--- src/rtl/reg_scoreboard_pkg.sv ---
// Shared types and defaults for the long-latency register scoreboard.
// Holds the register-address type and the per-register net-delta encoding.
package reg_scoreboard_pkg;

  localparam int NREG      = 32;
  localparam int CNT_W_DEF = 2;
  localparam int TOT_W_DEF = 4;

  typedef logic [4:0] reg_addr_t;

  // Net change on one register in one cycle; range is -2..+1.
  typedef enum logic [1:0] {
    DELTA_NONE = 2'd0,
    DELTA_INC  = 2'd1,
    DELTA_DEC1 = 2'd2,
    DELTA_DEC2 = 2'd3
  } delta_e;

  function automatic delta_e delta_of(input logic inc, input logic dec_a, input logic dec_b);
    delta_e d;
    case ({inc, dec_a, dec_b})
      3'b100:                d = DELTA_INC;
      3'b010, 3'b001, 3'b111: d = DELTA_DEC1;
      3'b011:                d = DELTA_DEC2;
      default:               d = DELTA_NONE;
    endcase
    return d;
  endfunction

  // Requested decrement size, before clamping at zero.
  function automatic logic [1:0] delta_mag(input delta_e d);
    logic [1:0] m;
    case (d)
      DELTA_DEC1: m = 2'd1;
      DELTA_DEC2: m = 2'd2;
      default:    m = 2'd0;
    endcase
    return m;
  endfunction

endpackage

--- src/rtl/reg_scoreboard_if.sv ---
// Decode/writeback/kill bundle between the pipeline control and the scoreboard.
// master = pipeline side, slave = scoreboard side.
interface reg_scoreboard_if;
  import reg_scoreboard_pkg::*;

  logic      id_valid;
  reg_addr_t id_rs1;
  reg_addr_t id_rs2;
  logic      id_rs1_used;
  logic      id_rs2_used;
  reg_addr_t id_rd;
  logic      id_long_wen;
  logic      id_issue;
  logic      wb_valid;
  reg_addr_t wb_rd;
  logic      kill_valid;
  reg_addr_t kill_rd;

  logic      stall;
  logic      rs1_hazard;
  logic      rs2_hazard;
  logic      waw_full;
  logic      idle;
  logic      overflow_err;

  modport master (
    output id_valid, id_rs1, id_rs2, id_rs1_used, id_rs2_used, id_rd,
           id_long_wen, id_issue, wb_valid, wb_rd, kill_valid, kill_rd,
    input  stall, rs1_hazard, rs2_hazard, waw_full, idle, overflow_err
  );

  modport slave (
    input  id_valid, id_rs1, id_rs2, id_rs1_used, id_rs2_used, id_rd,
           id_long_wen, id_issue, wb_valid, wb_rd, kill_valid, kill_rd,
    output stall, rs1_hazard, rs2_hazard, waw_full, idle, overflow_err
  );

endinterface

--- src/rtl/reg_scoreboard_sb_entry.sv ---
// One register's in-flight writer counter. Applies the combined net delta and
// clamps at zero, flagging underflow when a decrement exceeds the count.
module sb_entry
  import reg_scoreboard_pkg::*;
#(
  parameter int CNT_W = CNT_W_DEF
) (
  input  logic             clk,
  input  logic             rst_n,
  input  logic             inc,
  input  logic             dec_a,
  input  logic             dec_b,
  output logic [CNT_W-1:0] count,
  output logic             nonzero,
  output logic             full,
  output logic             underflow
);

  localparam logic [CNT_W-1:0] CNT_MAX = '1;

  delta_e           delta;
  logic [CNT_W-1:0] count_next;

  always_comb begin
    // NOTE: every always_comb output gets a default first so no path can infer a latch.
    delta      = delta_of(inc, dec_a, dec_b);
    count_next = count;
    underflow  = 1'b0;
    case (delta)
      DELTA_INC:  count_next = count + CNT_W'(1);
      DELTA_DEC1: begin
        if (count == '0) underflow = 1'b1;
        else             count_next = count - CNT_W'(1);
      end
      DELTA_DEC2: begin
        if (count <= CNT_W'(1)) begin
          count_next = '0;
          underflow  = 1'b1;
        end else begin
          count_next = count - CNT_W'(2);
        end
      end
      default: ;
    endcase
  end

  // NOTE: these counters are architectural state, so unlike a RAM they are reset explicitly.
  always_ff @(posedge clk or negedge rst_n) begin
    if (!rst_n) count <= '0;
    // NOTE: sequential state uses non-blocking assignment only.
    else        count <= count_next;
  end

  assign nonzero = (count != '0);
  assign full    = (count == CNT_MAX);

endmodule

--- src/rtl/reg_scoreboard.sv ---
// Pending-write scoreboard for long-latency writers; raises decode stalls.
// Optional REG_SCOREBOARD_WB_BYPASS_EN: same-cycle writeback releases RAW hazards.
module reg_scoreboard
  import reg_scoreboard_pkg::*;
#(
  parameter int CNT_W = CNT_W_DEF,
  parameter int TOT_W = TOT_W_DEF
) (
  input logic             clk,
  input logic             rst_n,
  reg_scoreboard_if.slave sb
);

  logic             issue_inc;
  logic [NREG-1:1]  inc_v;
  logic [NREG-1:1]  wb_v;
  logic [NREG-1:1]  kill_v;
  logic [NREG-1:1]  under_v;
  logic [NREG-1:0]  nz_v;
  logic [NREG-1:0]  full_v;
  logic [CNT_W-1:0] cnt_a [NREG];

  logic [TOT_W-1:0] total_q;
  logic [TOT_W-1:0] total_next;
  logic [TOT_W-1:0] tot_up;
  logic [TOT_W-1:0] tot_dn;
  logic             idle_q;
  logic             ovf_q;

  logic rs1_raw;
  logic rs2_raw;
  logic rs1_rel;
  logic rs2_rel;
  logic waw;

  assign issue_inc = sb.id_issue && sb.id_long_wen && (sb.id_rd != '0);

  // x0 has no counter: it always reads as empty and never saturates.
  assign cnt_a[0]  = '0;
  assign nz_v[0]   = 1'b0;
  assign full_v[0] = 1'b0;

  for (genvar i = 1; i < NREG; i++) begin : g_entry
    assign inc_v[i]  = issue_inc     && (sb.id_rd   == reg_addr_t'(i));
    assign wb_v[i]   = sb.wb_valid   && (sb.wb_rd   == reg_addr_t'(i));
    assign kill_v[i] = sb.kill_valid && (sb.kill_rd == reg_addr_t'(i));

    sb_entry #(.CNT_W(CNT_W)) u_entry (
      .clk       (clk),
      .rst_n     (rst_n),
      .inc       (inc_v[i]),
      .dec_a     (wb_v[i]),
      .dec_b     (kill_v[i]),
      .count     (cnt_a[i]),
      .nonzero   (nz_v[i]),
      .full      (full_v[i]),
      .underflow (under_v[i])
    );
  end

  // Total follows the clamped per-register changes so it stays equal to the sum of counts.
  always_comb begin
    tot_up = '0;
    tot_dn = '0;
    for (int i = 1; i < NREG; i++) begin
      if (delta_of(inc_v[i], wb_v[i], kill_v[i]) == DELTA_INC) begin
        tot_up = tot_up + TOT_W'(1);
      end else if (under_v[i]) begin
        tot_dn = tot_dn + TOT_W'(cnt_a[i]);
      end else begin
        tot_dn = tot_dn + TOT_W'(delta_mag(delta_of(inc_v[i], wb_v[i], kill_v[i])));
      end
    end
    total_next = total_q + tot_up - tot_dn;
  end

  always_ff @(posedge clk or negedge rst_n) begin
    if (!rst_n) begin
      total_q <= '0;
      idle_q  <= 1'b1;
      ovf_q   <= 1'b0;
    end else begin
      total_q <= total_next;
      idle_q  <= (total_next == '0);
      ovf_q   <= ovf_q | (|under_v);
    end
  end

  always_comb begin
    rs1_raw = sb.id_valid && sb.id_rs1_used && nz_v[sb.id_rs1];
    rs2_raw = sb.id_valid && sb.id_rs2_used && nz_v[sb.id_rs2];
`ifdef REG_SCOREBOARD_WB_BYPASS_EN
    // The last outstanding writer retiring now is picked up by WB forwarding.
    rs1_rel = sb.wb_valid && (sb.wb_rd == sb.id_rs1) && (cnt_a[sb.id_rs1] == CNT_W'(1));
    rs2_rel = sb.wb_valid && (sb.wb_rd == sb.id_rs2) && (cnt_a[sb.id_rs2] == CNT_W'(1));
`else
    rs1_rel = 1'b0;
    rs2_rel = 1'b0;
`endif
    waw = sb.id_valid && sb.id_long_wen && full_v[sb.id_rd];
  end

  assign sb.rs1_hazard   = rs1_raw && !rs1_rel;
  assign sb.rs2_hazard   = rs2_raw && !rs2_rel;
  assign sb.waw_full     = waw;
  assign sb.stall        = sb.rs1_hazard || sb.rs2_hazard || waw;
  assign sb.idle         = idle_q;
  assign sb.overflow_err = ovf_q;

endmodule

--- src/flat_wrapper.sv ---
// flat-port wrapper written by rule: the top's interface ports become plain ports
module reg_scoreboard_flat import reg_scoreboard_pkg::*;
#(
  parameter int CNT_W = CNT_W_DEF,
  parameter int TOT_W = TOT_W_DEF
)
  (clk, rst_n, sb_id_valid, sb_id_rs1, sb_id_rs2, sb_id_rs1_used, sb_id_rs2_used, sb_id_rd, sb_id_long_wen, sb_id_issue, sb_wb_valid, sb_wb_rd, sb_kill_valid, sb_kill_rd, sb_stall, sb_rs1_hazard, sb_rs2_hazard, sb_waw_full, sb_idle, sb_overflow_err);
  reg_scoreboard_if sb_i ();
  input logic clk;
  input logic rst_n;
  input wire logic [$bits(sb_i.id_valid)-1:0] sb_id_valid;
  input wire logic [$bits(sb_i.id_rs1)-1:0] sb_id_rs1;
  input wire logic [$bits(sb_i.id_rs2)-1:0] sb_id_rs2;
  input wire logic [$bits(sb_i.id_rs1_used)-1:0] sb_id_rs1_used;
  input wire logic [$bits(sb_i.id_rs2_used)-1:0] sb_id_rs2_used;
  input wire logic [$bits(sb_i.id_rd)-1:0] sb_id_rd;
  input wire logic [$bits(sb_i.id_long_wen)-1:0] sb_id_long_wen;
  input wire logic [$bits(sb_i.id_issue)-1:0] sb_id_issue;
  input wire logic [$bits(sb_i.wb_valid)-1:0] sb_wb_valid;
  input wire logic [$bits(sb_i.wb_rd)-1:0] sb_wb_rd;
  input wire logic [$bits(sb_i.kill_valid)-1:0] sb_kill_valid;
  input wire logic [$bits(sb_i.kill_rd)-1:0] sb_kill_rd;
  output wire logic [$bits(sb_i.stall)-1:0] sb_stall;
  output wire logic [$bits(sb_i.rs1_hazard)-1:0] sb_rs1_hazard;
  output wire logic [$bits(sb_i.rs2_hazard)-1:0] sb_rs2_hazard;
  output wire logic [$bits(sb_i.waw_full)-1:0] sb_waw_full;
  output wire logic [$bits(sb_i.idle)-1:0] sb_idle;
  output wire logic [$bits(sb_i.overflow_err)-1:0] sb_overflow_err;
  assign sb_i.id_valid = sb_id_valid;
  assign sb_i.id_rs1 = sb_id_rs1;
  assign sb_i.id_rs2 = sb_id_rs2;
  assign sb_i.id_rs1_used = sb_id_rs1_used;
  assign sb_i.id_rs2_used = sb_id_rs2_used;
  assign sb_i.id_rd = sb_id_rd;
  assign sb_i.id_long_wen = sb_id_long_wen;
  assign sb_i.id_issue = sb_id_issue;
  assign sb_i.wb_valid = sb_wb_valid;
  assign sb_i.wb_rd = sb_wb_rd;
  assign sb_i.kill_valid = sb_kill_valid;
  assign sb_i.kill_rd = sb_kill_rd;
  assign sb_stall = sb_i.stall;
  assign sb_rs1_hazard = sb_i.rs1_hazard;
  assign sb_rs2_hazard = sb_i.rs2_hazard;
  assign sb_waw_full = sb_i.waw_full;
  assign sb_idle = sb_i.idle;
  assign sb_overflow_err = sb_i.overflow_err;
  reg_scoreboard #(.CNT_W(CNT_W), .TOT_W(TOT_W)) u_core (.clk(clk), .rst_n(rst_n), .sb(sb_i));
endmodule
--- config.mk ---
export PLATFORM = ihp-sg13g2
export DESIGN_NAME = reg_scoreboard_flat
export DESIGN_NICKNAME = d
export VERILOG_FILES = /design/src/rtl/reg_scoreboard_pkg.sv /design/src/rtl/reg_scoreboard_if.sv /design/src/rtl/reg_scoreboard_sb_entry.sv /design/src/rtl/reg_scoreboard.sv /design/src/flat_wrapper.sv
export SDC_FILE = /design/constraint.sdc
export NUM_CORES = 1
export LEC_CHECK = 0
export BUFFER_PORTS_ARGS = -buffer_cell sg13g2_buf_1
export CAP_MARGIN = 0
export CORE_ASPECT_RATIO = 1.25
export CORE_MARGIN = 24
export CORE_UTILIZATION = 57
export CTS_BUF_LIST = sg13g2_buf_4 sg13g2_buf_8
export DETAILED_ROUTE_END_ITERATION = 6
export PLACE_DENSITY_LB_ADDON = 0.12
export SLEW_MARGIN = 25
export SYNTH_ARGS = -nofsm -noshare
export SYNTH_HDL_FRONTEND = slang
export SYNTH_SLANG_ARGS = --single-unit
--- constraint.sdc ---
create_clock -name clk -period 7.4 [get_ports clk]
set_input_delay 0.74 -clock clk [delete_from_list [all_inputs] [get_ports clk]]
set_output_delay 0.74 -clock clk [all_outputs]
set_load 0.1 [all_outputs]
## Word-level counts from Yosys, hierarchy flattened

Cells that the tools add are included.

| word-level totals | value |
|---|---|
| bits in registers | 68 |
| latch bits | 0 |
| memory bits (writable) | 0 |
| ROM bits | 0 |
| bits of input ports | 34 |
| output and inout bits | 6 |
| word-level logic and storage cells | 1,449 |
| memories | 0 |

| operators by class | value |
|---|---|
| add/subtract/negate cells | 185 |
| multipliers | 0 |
| divide/modulo/power cells | 0 |
| $lt $le $gt $ge | 34 |
| eq/ne operators | 465 |
| shifts and indexed selects | 0 |
| muxes and demuxes | 469 |
| bitwise logic cells | 1 |
| reduce and logical (&&, ||, !) cells | 261 |

Operators with widths:

| cell | number |
|---|---|
| one-hot mux 2 bit (3 select lines) | 62 |
| 2-to-1 mux 2 bit | 185 |
| 2-to-1 mux 4 bit | 91 |
| equality test 2 bit, second input constant | 155 |
| adder 4 x 2 -> 4 bit | 60 |
| equality test 5 bit, second input constant | 48 |
| equality test 3 x 2 -> 1 bit, second input constant | 62 |
| equality test 3 bit, second input constant | 62 |
| one-hot mux 2 bit (2 select lines) | 31 |
| equality test 5 x 4 -> 1 bit, second input constant | 24 |
| adder 4 x 1 -> 4 bit, second input constant | 29 |
| logical AND 1 bit | 101 |
| equality test 3 x 1 -> 1 bit, second input constant | 31 |
| nonzero test 3 bit | 31 |
| OR reduction 3 bit | 31 |
| 2-to-1 mux 1 bit | 66 |
| adder 2 x 1 -> 2 bit, second input constant | 31 |
| equality test 2 x 1 -> 1 bit, second input constant | 31 |
| less-or-equal comparator 2 x 1 -> 1 bit, second input constant | 31 |
| logical NOT 2 bit | 31 |
| != test 2 bit, second input constant | 31 |
| one-hot mux 1 bit (2 select lines) | 31 |
| AND reduction 2 bit | 31 |
| nonzero test 2 bit | 31 |
| 15 further kinds | 98 |

## Depth between registers and ports, before layout

Gate-level depths: netlist (run 1).

| depth | value |
|---|---|
| word-level depth | 106 |
| gate-level depth with buffers | 20 |

## Hierarchy

Synthesis (run 1) repeated with hierarchy kept, for this count alone.

| second synthesis, totals | value |
|---|---|
| cells, all modules | 1,957 |
| area total of the unflattened synthesis | 22,923.3 µm² |

By module, submodules not included:

| module | instances | cells an instance | area an instance (µm²) | seq. area each (µm²) |
|---|---|---|---|---|
| reg_scoreboard | 1 | 1,213 | 13,306.4 | 293.9 |
| sb_entry | 31 | 24 | 310.2 | 98.0 |

## Worst setup path after synthesis (run 1)

No wires, ideal clock.

| timing | value |
|---|---|
| path type | input -> register |
| start point | in sb_id_rd[2] |
| end point | reg u_core.idle_q (netlist: u_core.sb.idle) |
| setup time | 119 ps |
| arrival | 3,302 ps |
| setup slack | 3,980 ps |
| stages | 19 |
| buffers on the path | 4 |
| path through | buf_4 or2_1 buf_2 or3_1 buf_1 and4_1 nor4_2 xor2_1 xnor2_1 xnor2_1 xnor2_1 xnor2_1 a21o_1 and4_1 buf_2 and2_1 xnor2_1 or4_1 a21o_1 |

| between the ends | value |
|---|---|
| longest elaborated chain between the ends | 104 |
| elaborated cells on any way between the ends | 806 |
| classes of those cells | add/sub (92); eq/ne (341); mux (308); reduce/logical (65) |

Ends and longest elaborated chain:

| what | line | source |
|---|---|---|
| from (decl) | flat_wrapper.sv:16 | `input wire logic [$bits(sb_i.id_rd)-1:0] sb_id_rd;` |
| nonzero test 5 bit | reg_scoreboard.sv:36 | `assign issue_inc = sb.id_issue && sb.id_long_wen && (sb.id_rd != '0);` |
| logical AND 1 bit | reg_scoreboard.sv:36 |  |
| logical AND 1 bit | reg_scoreboard.sv:44 | `assign inc_v[i] = issue_inc && (sb.id_rd == reg_addr_t'(i));` |
| equality test 3 x 2 -> 1 bit, or another cell as far along | reg_scoreboard_pkg.sv:21 | `case ({inc, dec_a, dec_b})` |
| OR reduction 3 bit | reg_scoreboard_pkg.sv:21 |  |
| one-hot mux 2 bit (3 select lines) | reg_scoreboard_pkg.sv:21 |  |
| 2-to-1 mux 2 bit | reg_scoreboard.sv:68 | `end else if (under_v[i]) begin` |
| 2-to-1 mux 2 bit | reg_scoreboard.sv:66 | `if (delta_of(inc_v[i], wb_v[i], kill_v[i]) == DELTA_INC) begin` |
| [88 not listed] | -- |  |
| adder 4 x 2 -> 4 bit (on tied branches) | reg_scoreboard.sv:71, reg_scoreboard.sv:69 |  |
| 2-to-1 mux 4 bit | reg_scoreboard.sv:68 |  |
| 2-to-1 mux 4 bit | reg_scoreboard.sv:66 |  |
| adder 4 x 2 -> 4 bit (on tied branches) | reg_scoreboard.sv:71, reg_scoreboard.sv:69 |  |
| 2-to-1 mux 4 bit | reg_scoreboard.sv:68 |  |
| 2-to-1 mux 4 bit | reg_scoreboard.sv:66 |  |
| subtractor 4 bit * | reg_scoreboard.sv:74 | `total_next = total_q + tot_up - tot_dn;` |
| logical NOT 4 bit * | reg_scoreboard.sv:84 | `idle_q <= (total_next == '0);` |
| to (signal assigned) | reg_scoreboard.sv:84 |  |
| to (decl) | reg_scoreboard.sv:27 | `logic idle_q;` |

Mark *: on every way between the ends. The rest lies on a longest branch, timed or not. The select of a mux whose other input is x is not followed.
A chain may end at the register's enable or synchronous reset.

## Worst setup path after layout (run 1)

| timing | value |
|---|---|
| start point | in sb_wb_rd[2] |
| end point | reg u_core.idle_q (netlist: u_core.sb.idle) |

| between the ends | value |
|---|---|
| longest elaborated chain between the ends | 103 |
| elaborated cells on any way between the ends | 804 |
| classes of those cells | add/sub (92); eq/ne (341); mux (308); reduce/logical (63) |

Ends and longest elaborated chain:

| what | line | source |
|---|---|---|
| from (decl) | flat_wrapper.sv:20 | `input wire logic [$bits(sb_i.wb_rd)-1:0] sb_wb_rd;` |
| equality test 5 x 1 -> 1 bit / equality test 5 x 2 -> 1 bit (equally long branches) | reg_scoreboard.sv:45 | `assign wb_v[i] = sb.wb_valid && (sb.wb_rd == reg_addr_t'(i));` |
| logical AND 1 bit | reg_scoreboard.sv:45 |  |
| equality test 3 x 2 -> 1 bit, or another cell as far along | reg_scoreboard_pkg.sv:21 |  |
| OR reduction 3 bit | reg_scoreboard_pkg.sv:21 |  |
| one-hot mux 2 bit (3 select lines) | reg_scoreboard_pkg.sv:21 |  |
| 2-to-1 mux 2 bit | reg_scoreboard.sv:68 |  |
| 2-to-1 mux 2 bit | reg_scoreboard.sv:66 |  |
| equality test 2 bit | reg_scoreboard_pkg.sv:33 | `case (d)` |
| [87 not listed] | -- |  |
| adder 4 x 2 -> 4 bit (on tied branches) | reg_scoreboard.sv:71, reg_scoreboard.sv:69 |  |
| 2-to-1 mux 4 bit | reg_scoreboard.sv:68 |  |
| 2-to-1 mux 4 bit | reg_scoreboard.sv:66 |  |
| adder 4 x 2 -> 4 bit (on tied branches) | reg_scoreboard.sv:71, reg_scoreboard.sv:69 |  |
| 2-to-1 mux 4 bit | reg_scoreboard.sv:68 |  |
| 2-to-1 mux 4 bit | reg_scoreboard.sv:66 |  |
| subtractor 4 bit * | reg_scoreboard.sv:74 |  |
| logical NOT 4 bit * | reg_scoreboard.sv:84 |  |

Marks and branches as above.

==> run_results.csv, run 1 <==
group,metric,value,unit
timing,hold_viol_final,0,
cells_and_area,layout_common_cells,"o21ai_1, nor2_1, nand2_1, buf_1, nor3_1",
grt,antenna_found_initial,0,
drt,viasPerCell,8.19,
timing,slew_headroom,0.749,
power_and_ir_drop,p_leak,813,nW
cells_and_area,diodes,0,
timing,setup-tns-final,0,ns
critical_path,worst_path_most_repeated_cell,"xnor2_1",
yosys,ys.flop_type,"dfrbpq_1",
drt,dr_total_vias,11800,
grt,grt_start_max_net_pins,17,
die,io_pins,40,
timing,drv_fanout,1,
yosys,synthTopCellsByArea,"dfrbpq_1, o21ai_1, nor2_1, buf_1, nand2_1",
yosys,synthCells,1470,
yosys,yosysSeqAreaShare,0.194,
yosys,syn_area,17200,um^2
critical_path,cp.arrival,4.60,ns
yosys,synth_cell_type_count,35,
yosys,synth_top_cell_by_area,"dfrbpq_1",
power_and_ir_drop,power_density,79.6,nW/um^2
timing,setup_violations,0,
timing,report.final.slew_viol_count,0,
run,cap_viol_max_count,0,
timing,rsz0062_at_grt,"no",
yosys,synth-seq-cells,68,
yosys,synth.avg_cell_area,11.7,um^2
critical_path,slowest_stage,"nor4_1",
power_and_ir_drop,total_power,1.35,mW
cts,cts.sinks,68,
die,rows,50,
cts,cts_resized,0,
critical_path,rr_worst_depth,14,
cells_and_area,final_common_cell,"o21ai_1",
die,fp.dieW,203,um
grt,grt-ovfl-total,0,
critical_path,cp-start-kind,"input port",
power_and_ir_drop,peakVddDrop,1.19,mV
grt,grt_pass1_vias,10400,
cts,clk_pin_slew,0.03,ns
placement,dp_hpwl,44500,um
die,die_h,242,um
grt,grt_pass1_wl,77800,um
die,num_tap_cells,0,
die,start_util,0.587,
timing,final.period_utilization,0.605,
grt,track_usage,0.142,
cts,post-cts-setup-buffers,0,
run_status,violations,"max-fanout violations",
drt,drc_errors,0,
drt,drt_iter0_drc,1270,
critical_path,cp_cell_sequence,"buf_1 -> buf_1 -> nor2b_1 -> nand2_1 -> buf_1 -> nor4_1 -> a221oi_1 -> xnor2_1 -> xnor2_1 -> xnor2_1 -> xnor2_1 -> xnor2_1 -> a21o_1 -> and4_1 -> and2_1 -> xnor2_1 -> or4_1 -> a21o_1",
cts,cts-buffers-inserted,17,
timing,finClkSkew,0.0123,ns
cts,clock_tree.root_cell,"buf_8",
drt,antenna_left,0,
critical_path,slowest_delay,0.43,ns
drt,drt_first_pass_iters,5,
critical_path,r2r_slack,4.29,ns
run_status,status,"complete, but fails checks",
timing,min_period,4.48,ns
yosys,synth_fp_nets,1504,
hold_path,hold_class,"reg -> reg",
critical_path,path_buf_inv,3,
placement,gp_congestion,0.680,
yosys,yosys.area.top_type_share,0.194,
drt,finalWirelength,53500,um
critical_path,path_delay_family,"simple AND/OR/NAND/NOR gates",
drt,routedWlPerCell,37.3,um
critical_path,required,7.52,ns
die,dieArea,49200,um^2
critical_path,rr_endpoint,"u_core.sb.idle$_DFF_PN1_",
critical_path,crit_fanout,8,
cts,cts_tree,"done",
cts,cts_max_level,4,
timing,tightest_slew,0.630,ns
hold_path,hp-start,"u_core.total_q[3]$_DFF_PN0_",
yosys,synth.yosys.warnings,1,
critical_path,crit_type,"in -> reg",
cells_and_area,final_nets,1459,
cts,cts_hold_buf,0,
timing,max_freq,0.223,GHz
cts,clockBufferDepth,2,
hold_path,hold_end,"u_core.total_q[3]$_DFF_PN0_",
placement,port_buffers,39,
cells_and_area,area_growth,-1.28,%
die,core_area,29300,um^2
cells_and_area,drive_gt1_frac,0.0272,
hold_path,hold_depth,1,
critical_path,worstReg2RegStart,"u_core.g_entry[6].u_entry.count[1]$_DFFE_PN0P_",
cts,clk_latency,0.25,ns
critical_path,cp-end-kind,"register",
-- Yosys cell counts (all sizes together), types with 32 or more instances --
| cell type | count |
|---|---|
| buf | 171 |
| o21ai | 146 |
| nor4 | 37 |
| nor3 | 105 |
| nand2 | 126 |
| xnor2 | 55 |
| a22oi | 48 |
| nand3 | 91 |
| nand4 | 57 |
| a21oi | 89 |
| inv | 68 |
| dfrbpq | 68 |
| nand2b | 32 |
| nor2 | 136 |
-- area by class of cell --
| class | count | area [um^2] |
|---|---|---|
| timing repair buffer | 107 | 777 |
| multi-input combinational | 1163 | 12000 |
| sequential | 68 | 3330 |
| clock inverter | 12 | 65.3 |
| fill | 1785 | 12300 |
| inverter | 68 | 370 |
| clock buffer | 17 | 401 |
-- state kept, by name, indices dropped and copies added, names as in the netlist --
signal	flops
u_core.g_entry.u_entry.count	62
u_core.total_q	4
u_core.sb.idle	1
u_core.sb.overflow_err	1
-- layer usage --
layer / vias up / wire length, um / GRT usage / part of all wire
Metal5: - / 798 / 0.00183 / 0.015
Metal1: 5176 / - / - / -
Metal3: 1082 / 22400 / 0.214 / 0.42
Metal2: 5375 / 20500 / 0.328 / 0.38
Metal4: 119 / 9840 / 0.0440 / 0.18
-- cell families (layout without fill, tap and decap cells) --
logic type             Yosys count  after routing  synth area share
buffers and inverters          239            204             0.107
flip-flops                      68             68             0.194
AO/OA/AOI/OAI                  324            324             0.188
XOR/XNOR                        68             68            0.0574
multiplexers                    33             33            0.0546
AND/OR/NAND/NOR                738            738             0.400
-- how the worst max path moves through the flow --
stage / start / endpoint / slack [ns] / depth (start not counted)
floorplan: sb_id_rd[2] / u_core.sb.idle$_DFF_PN1_ / 3.98 / 19
global placement: sb_wb_rd[2] / u_core.sb.idle$_DFF_PN1_ / 2.96 / 18
detailed placement: sb_wb_rd[2] / u_core.sb.idle$_DFF_PN1_ / 2.93 / 18
CTS: sb_wb_rd[2] / u_core.sb.idle$_DFF_PN1_ / 3.20 / 18
global route: sb_wb_rd[2] / u_core.sb.idle$_DFF_PN1_ / 2.87 / 18
finish: sb_wb_rd[2] / u_core.sb.idle$_DFF_PN1_ / 2.92 / 18
-- per-stage QoR --
stage | std cells | hold slack, ns | setup slack (ns) | area [um^2] | utilization
finish | 1435 | 0.286 | 2.92 | 17000 | 0.579
floorplan | 1470 | 0.265 | 3.98 | 17200 | -
global route | 1435 | 0.293 | 2.87 | 17000 | 0.579
detailed placement | 1406 | 0.280 | 2.93 | 16500 | 0.563
CTS | 1435 | 0.291 | 3.20 | 17000 | 0.579
global placement | 1406 | 0.278 | 2.96 | 16500 | 0.563
-- power breakdown --
part	switching, mW	internal [mW]	total, mW
registers	0.0730	0.598	0.671
clock network	0.122	0.172	0.295
logic	0.244	0.141	0.385
No activity file was read; power rests on OpenSTA's default activity.
==> run 2: changes to the inputs <==
--- a/config.mk
+++ b/config.mk
@@ -5,6 +5,7 @@
 export SDC_FILE = /design/constraint.sdc
 export NUM_CORES = 1
 export LEC_CHECK = 0
+export ABC_AREA = 1
 export BUFFER_PORTS_ARGS = -buffer_cell sg13g2_buf_1
 export CAP_MARGIN = 0
 export CORE_ASPECT_RATIO = 1.25
==> constraint.sdc (replaced) <==
create_clock -name clk -period 4.5 [get_ports clk]
set_input_delay 0.45 -clock clk [delete_from_list [all_inputs] [get_ports clk]]
set_output_delay 0.45 -clock clk [all_outputs]
set_load 0.1 [all_outputs]
==> run 2 against run 1 <==
  * The run ends with max-fanout violations, negative setup slack unresolved
  * Synthesized cell count increased by 9.4%
  * Non-clock buffer count increased by 196
  * Critical endpoint unchanged
  * Count of clock-buffer cells in the layout unchanged
  * Largest cell class unchanged
  * Sequential share of layout area decreased by 1.3 points
  * Die area decreased by 8.4%
==> run_results.csv, run 2 <==
group,metric,value,unit
power_and_ir_drop,power_density,160,nW/um^2
timing,final.period_utilization,1.19,
critical_path,crit_fanout,5,
timing,report.final.slew_viol_count,0,
critical_path,required,4.62,ns
cells_and_area,fillerInstances,1445,
placement,place_area,17200,um^2
cells_and_area,final_nets,1953,
cts,clockBufferDepth,2,
grt,grt_pass1_wl,66500,um
cells_and_area,largest_reg_flops,62,
die,rows,47,
die,die_h,231,um
grt,grt-ovfl-total,0,
grt,grt_pass1_vias,10100,
die,io_pins,40,
critical_path,rr_worst_depth,53,
grt,track_usage,0.129,
yosys,synth-seq-cells,68,
timing,hold_viol_final,0,
cells_and_area,final_common_cell,"inv_1",
grt,antenna_found_initial,0,
die,start_util,0.590,
cts,clock_tree.root_cell,"buf_8",
drt,drt_iter0_drc,1158,
cts,cts-buffers-inserted,17,
yosys,ys.flop_type,"dfrbpq_1",
yosys,synth_cell_type_count,32,
yosys,synthCells,1608,
yosys,yosys.area.top_type_share,0.217,
hold_path,hold_class,"reg -> reg",
timing,finClkSkew,0.00424,ns
yosys,synth.avg_cell_area,9.54,um^2
drt,finalWirelength,44900,um
cells_and_area,diodes,0,
hold_path,hold_depth,1,
timing,worst_slack,-0.871,ns
critical_path,crit_type,"in -> reg",
drt,antenna_left,0,
cells_and_area,fin_area,18200,um^2
power_and_ir_drop,switching_power,1.08,mW
yosys,synth_top_cell_by_area,"dfrbpq_1",
drt,drc_errors,0,
timing,max_freq,0.186,GHz
power_and_ir_drop,p_leak,561,nW
timing,min_period,5.37,ns
cells_and_area,drive_gt1_frac,0.0809,
power_and_ir_drop,p_seq_frac,0.450,
yosys,synth_common_cells,"inv_1, nor2_1, nand2_1",
power_and_ir_drop,power_frac_comb,0.385,
timing,rsz0062_at_grt,"yes",
critical_path,cp-start-kind,"input port",
timing,drv_fanout,1,
cts,clk_latency,0.24,ns
drt,dr_total_vias,11700,
cells_and_area,instances_no_fill,1929,
critical_path,cp-end-kind,"register",
yosys,syn_area,15300,um^2
power_and_ir_drop,peakVddDrop,3.66,mV
placement,dp_slack,-0.901,ns
timing,tightest_slew,0.428,ns
die,num_tap_cells,0,
grt,grt_start_max_net_pins,17,
cts,cts_max_level,4,
critical_path,cp.arrival,5.49,ns
cts,cts.sinks,68,
yosys,synthTopCellsByArea,"dfrbpq_1, nor2_1, nand2_1, inv_1, o21ai_1",
die,core_area,26000,um^2
run_status,status,"complete, but fails checks",
timing,setup_violations,5,
die,dieArea,45100,um^2
placement,dpl.cell_count,1867,
cells_and_area,layout_common_cells,"inv_1, nor2_1, buf_1, nand2_1, o21ai_1",
critical_path,worst_path_most_repeated_cell,"nand2_2",
yosys,synth_fp_nets,1642,
cts,cts_tree,"done",
power_and_ir_drop,p_int,1.83,mW
timing,slew_headroom,0.829,
placement,port_buffers,39,
yosys,yosysMostFrequentCell,"inv_1",
run,cap_viol_max_count,0,
cts,clk_pin_slew,0.03,ns
placement,gp_congestion,0.606,
power_and_ir_drop,pwr-share-clk,0.165,
critical_path,slowest_stage,"nand3_1",
cells_and_area,largest-register,"u_core.g_entry.u_entry.count",
drt,viasPerCell,6.09,
placement,dp_hpwl,38100,um
drt,routedWlPerCell,23.3,um
critical_path,slowest_delay,0.16,ns
yosys,synth.yosys.warnings,1,
cells_and_area,area_growth,18.6,%
run_status,violations,"max-fanout violations, negative setup slack",
cells_and_area,largestRegisters,"u_core.g_entry.u_entry.count x62, u_core.total_q x4",
drt,drt_first_pass_iters,5,
die,fp.dieW,195,um
power_and_ir_drop,switching_share,0.372,
yosys,yosysSeqAreaShare,0.217,
==> run 2: cell count changes after synthesis, sizes merged, moves of 27 or more <==
cell,change
nor3,-40
buf,-160
nand2,+192
inv,+293
nor2,+173
xnor2,-54
nor4,-27
==> run 2: stage by stage <==
step | utilization | setup TNS [ns] | power, mW | hold WS [ns]
after floorplan | - | -0.421 | 2.01 | 0.283
after global placement | 0.662 | -2.46 | 2.33 | 0.300
after detailed placement | 0.662 | -3.96 | 2.36 | 0.298
after CTS | 0.682 | -2.34 | 2.85 | 0.308
after global routing | 0.700 | -5.88 | 3.09 | 0.323
final | 0.700 | -3.81 | 2.91 | 0.304
==> run 2: power groups by stage <==
stage / Sequential (mW) / Combinational (mW) / Clock, mW
6_report: 1.31 / 1.12 / 0.479
3_5_place_dp: 1.31 / 1.04 / 0
3_3_place_gp: 1.31 / 1.02 / 0
5_1_grt: 1.33 / 1.24 / 0.515
4_1_cts: 1.31 / 1.05 / 0.487
2_1_floorplan: 1.27 / 0.739 / 0
==> run 2: cell families after synthesis <==
group	share of synthesized area
xor+xnor	0.00189
simple gates	0.495
mux	0.00118
buf+inv	0.136
flops	0.217
compound gates	0.149
==> run 2: final cells by class <==
class                   count  area [um^2]  area share
clock buffers              17          401      0.0220
clock inverters            12         65.3     0.00359
flip-flops and latches     68         3330       0.183
inverters                 361         2010       0.110
multi-input cells        1168        10000       0.552
repair buffers            303         2350       0.129
==> run 2: critical path: cells and delay by family <==
family	cells	cell delay (ns)
AO/OA/AOI/OAI	2	0.22
buffers and inverters	6	0.50
AND/OR/NAND/NOR	51	4.31
==> run 2: what timing repair did <==
action,CTS,global route
setup endpoints to repair,5,5
pin swaps,11,69
gates resized for setup,1,60
hold buffers,0,0
setup buffers,5,28
==> run 2: worst paths after layout <==
check / slack, ns / startpoint / to
max in group asynchronous: 3.14 / rst_n / u_core.g_entry[31].u_entry.count[1]$_DFFE_PN0P_
min in group asynchronous: 0.53 / rst_n / u_core.g_entry[16].u_entry.count[0]$_DFFE_PN0P_
max reg2reg: -0.41 / u_core.g_entry[1].u_entry.count[0]$_DFFE_PN0P_ / u_core.sb.idle$_DFF_PN1_
min reg2reg: 0.30 / u_core.g_entry[4].u_entry.count[0]$_DFFE_PN0P_ / u_core.g_entry[4].u_entry.count[0]$_DFFE_PN0P_
min: 0.30 / u_core.g_entry[4].u_entry.count[0]$_DFFE_PN0P_ / u_core.g_entry[4].u_entry.count[0]$_DFFE_PN0P_
max: -0.87 / sb_id_long_wen / u_core.sb.idle$_DFF_PN1_
==> run 2: routing by layer <==
| metal | vias up | GRT usage | wire length (um) |
|---|---|---|---|
| Metal1 | 5755 | - | - |
| Metal2 | 5166 | 0.316 | 19200 |
| Metal3 | 789 | 0.189 | 18300 |
| Metal4 | 31 | 0.0258 | 7110 |
| Metal5 | - | 0.000306 | 272 |
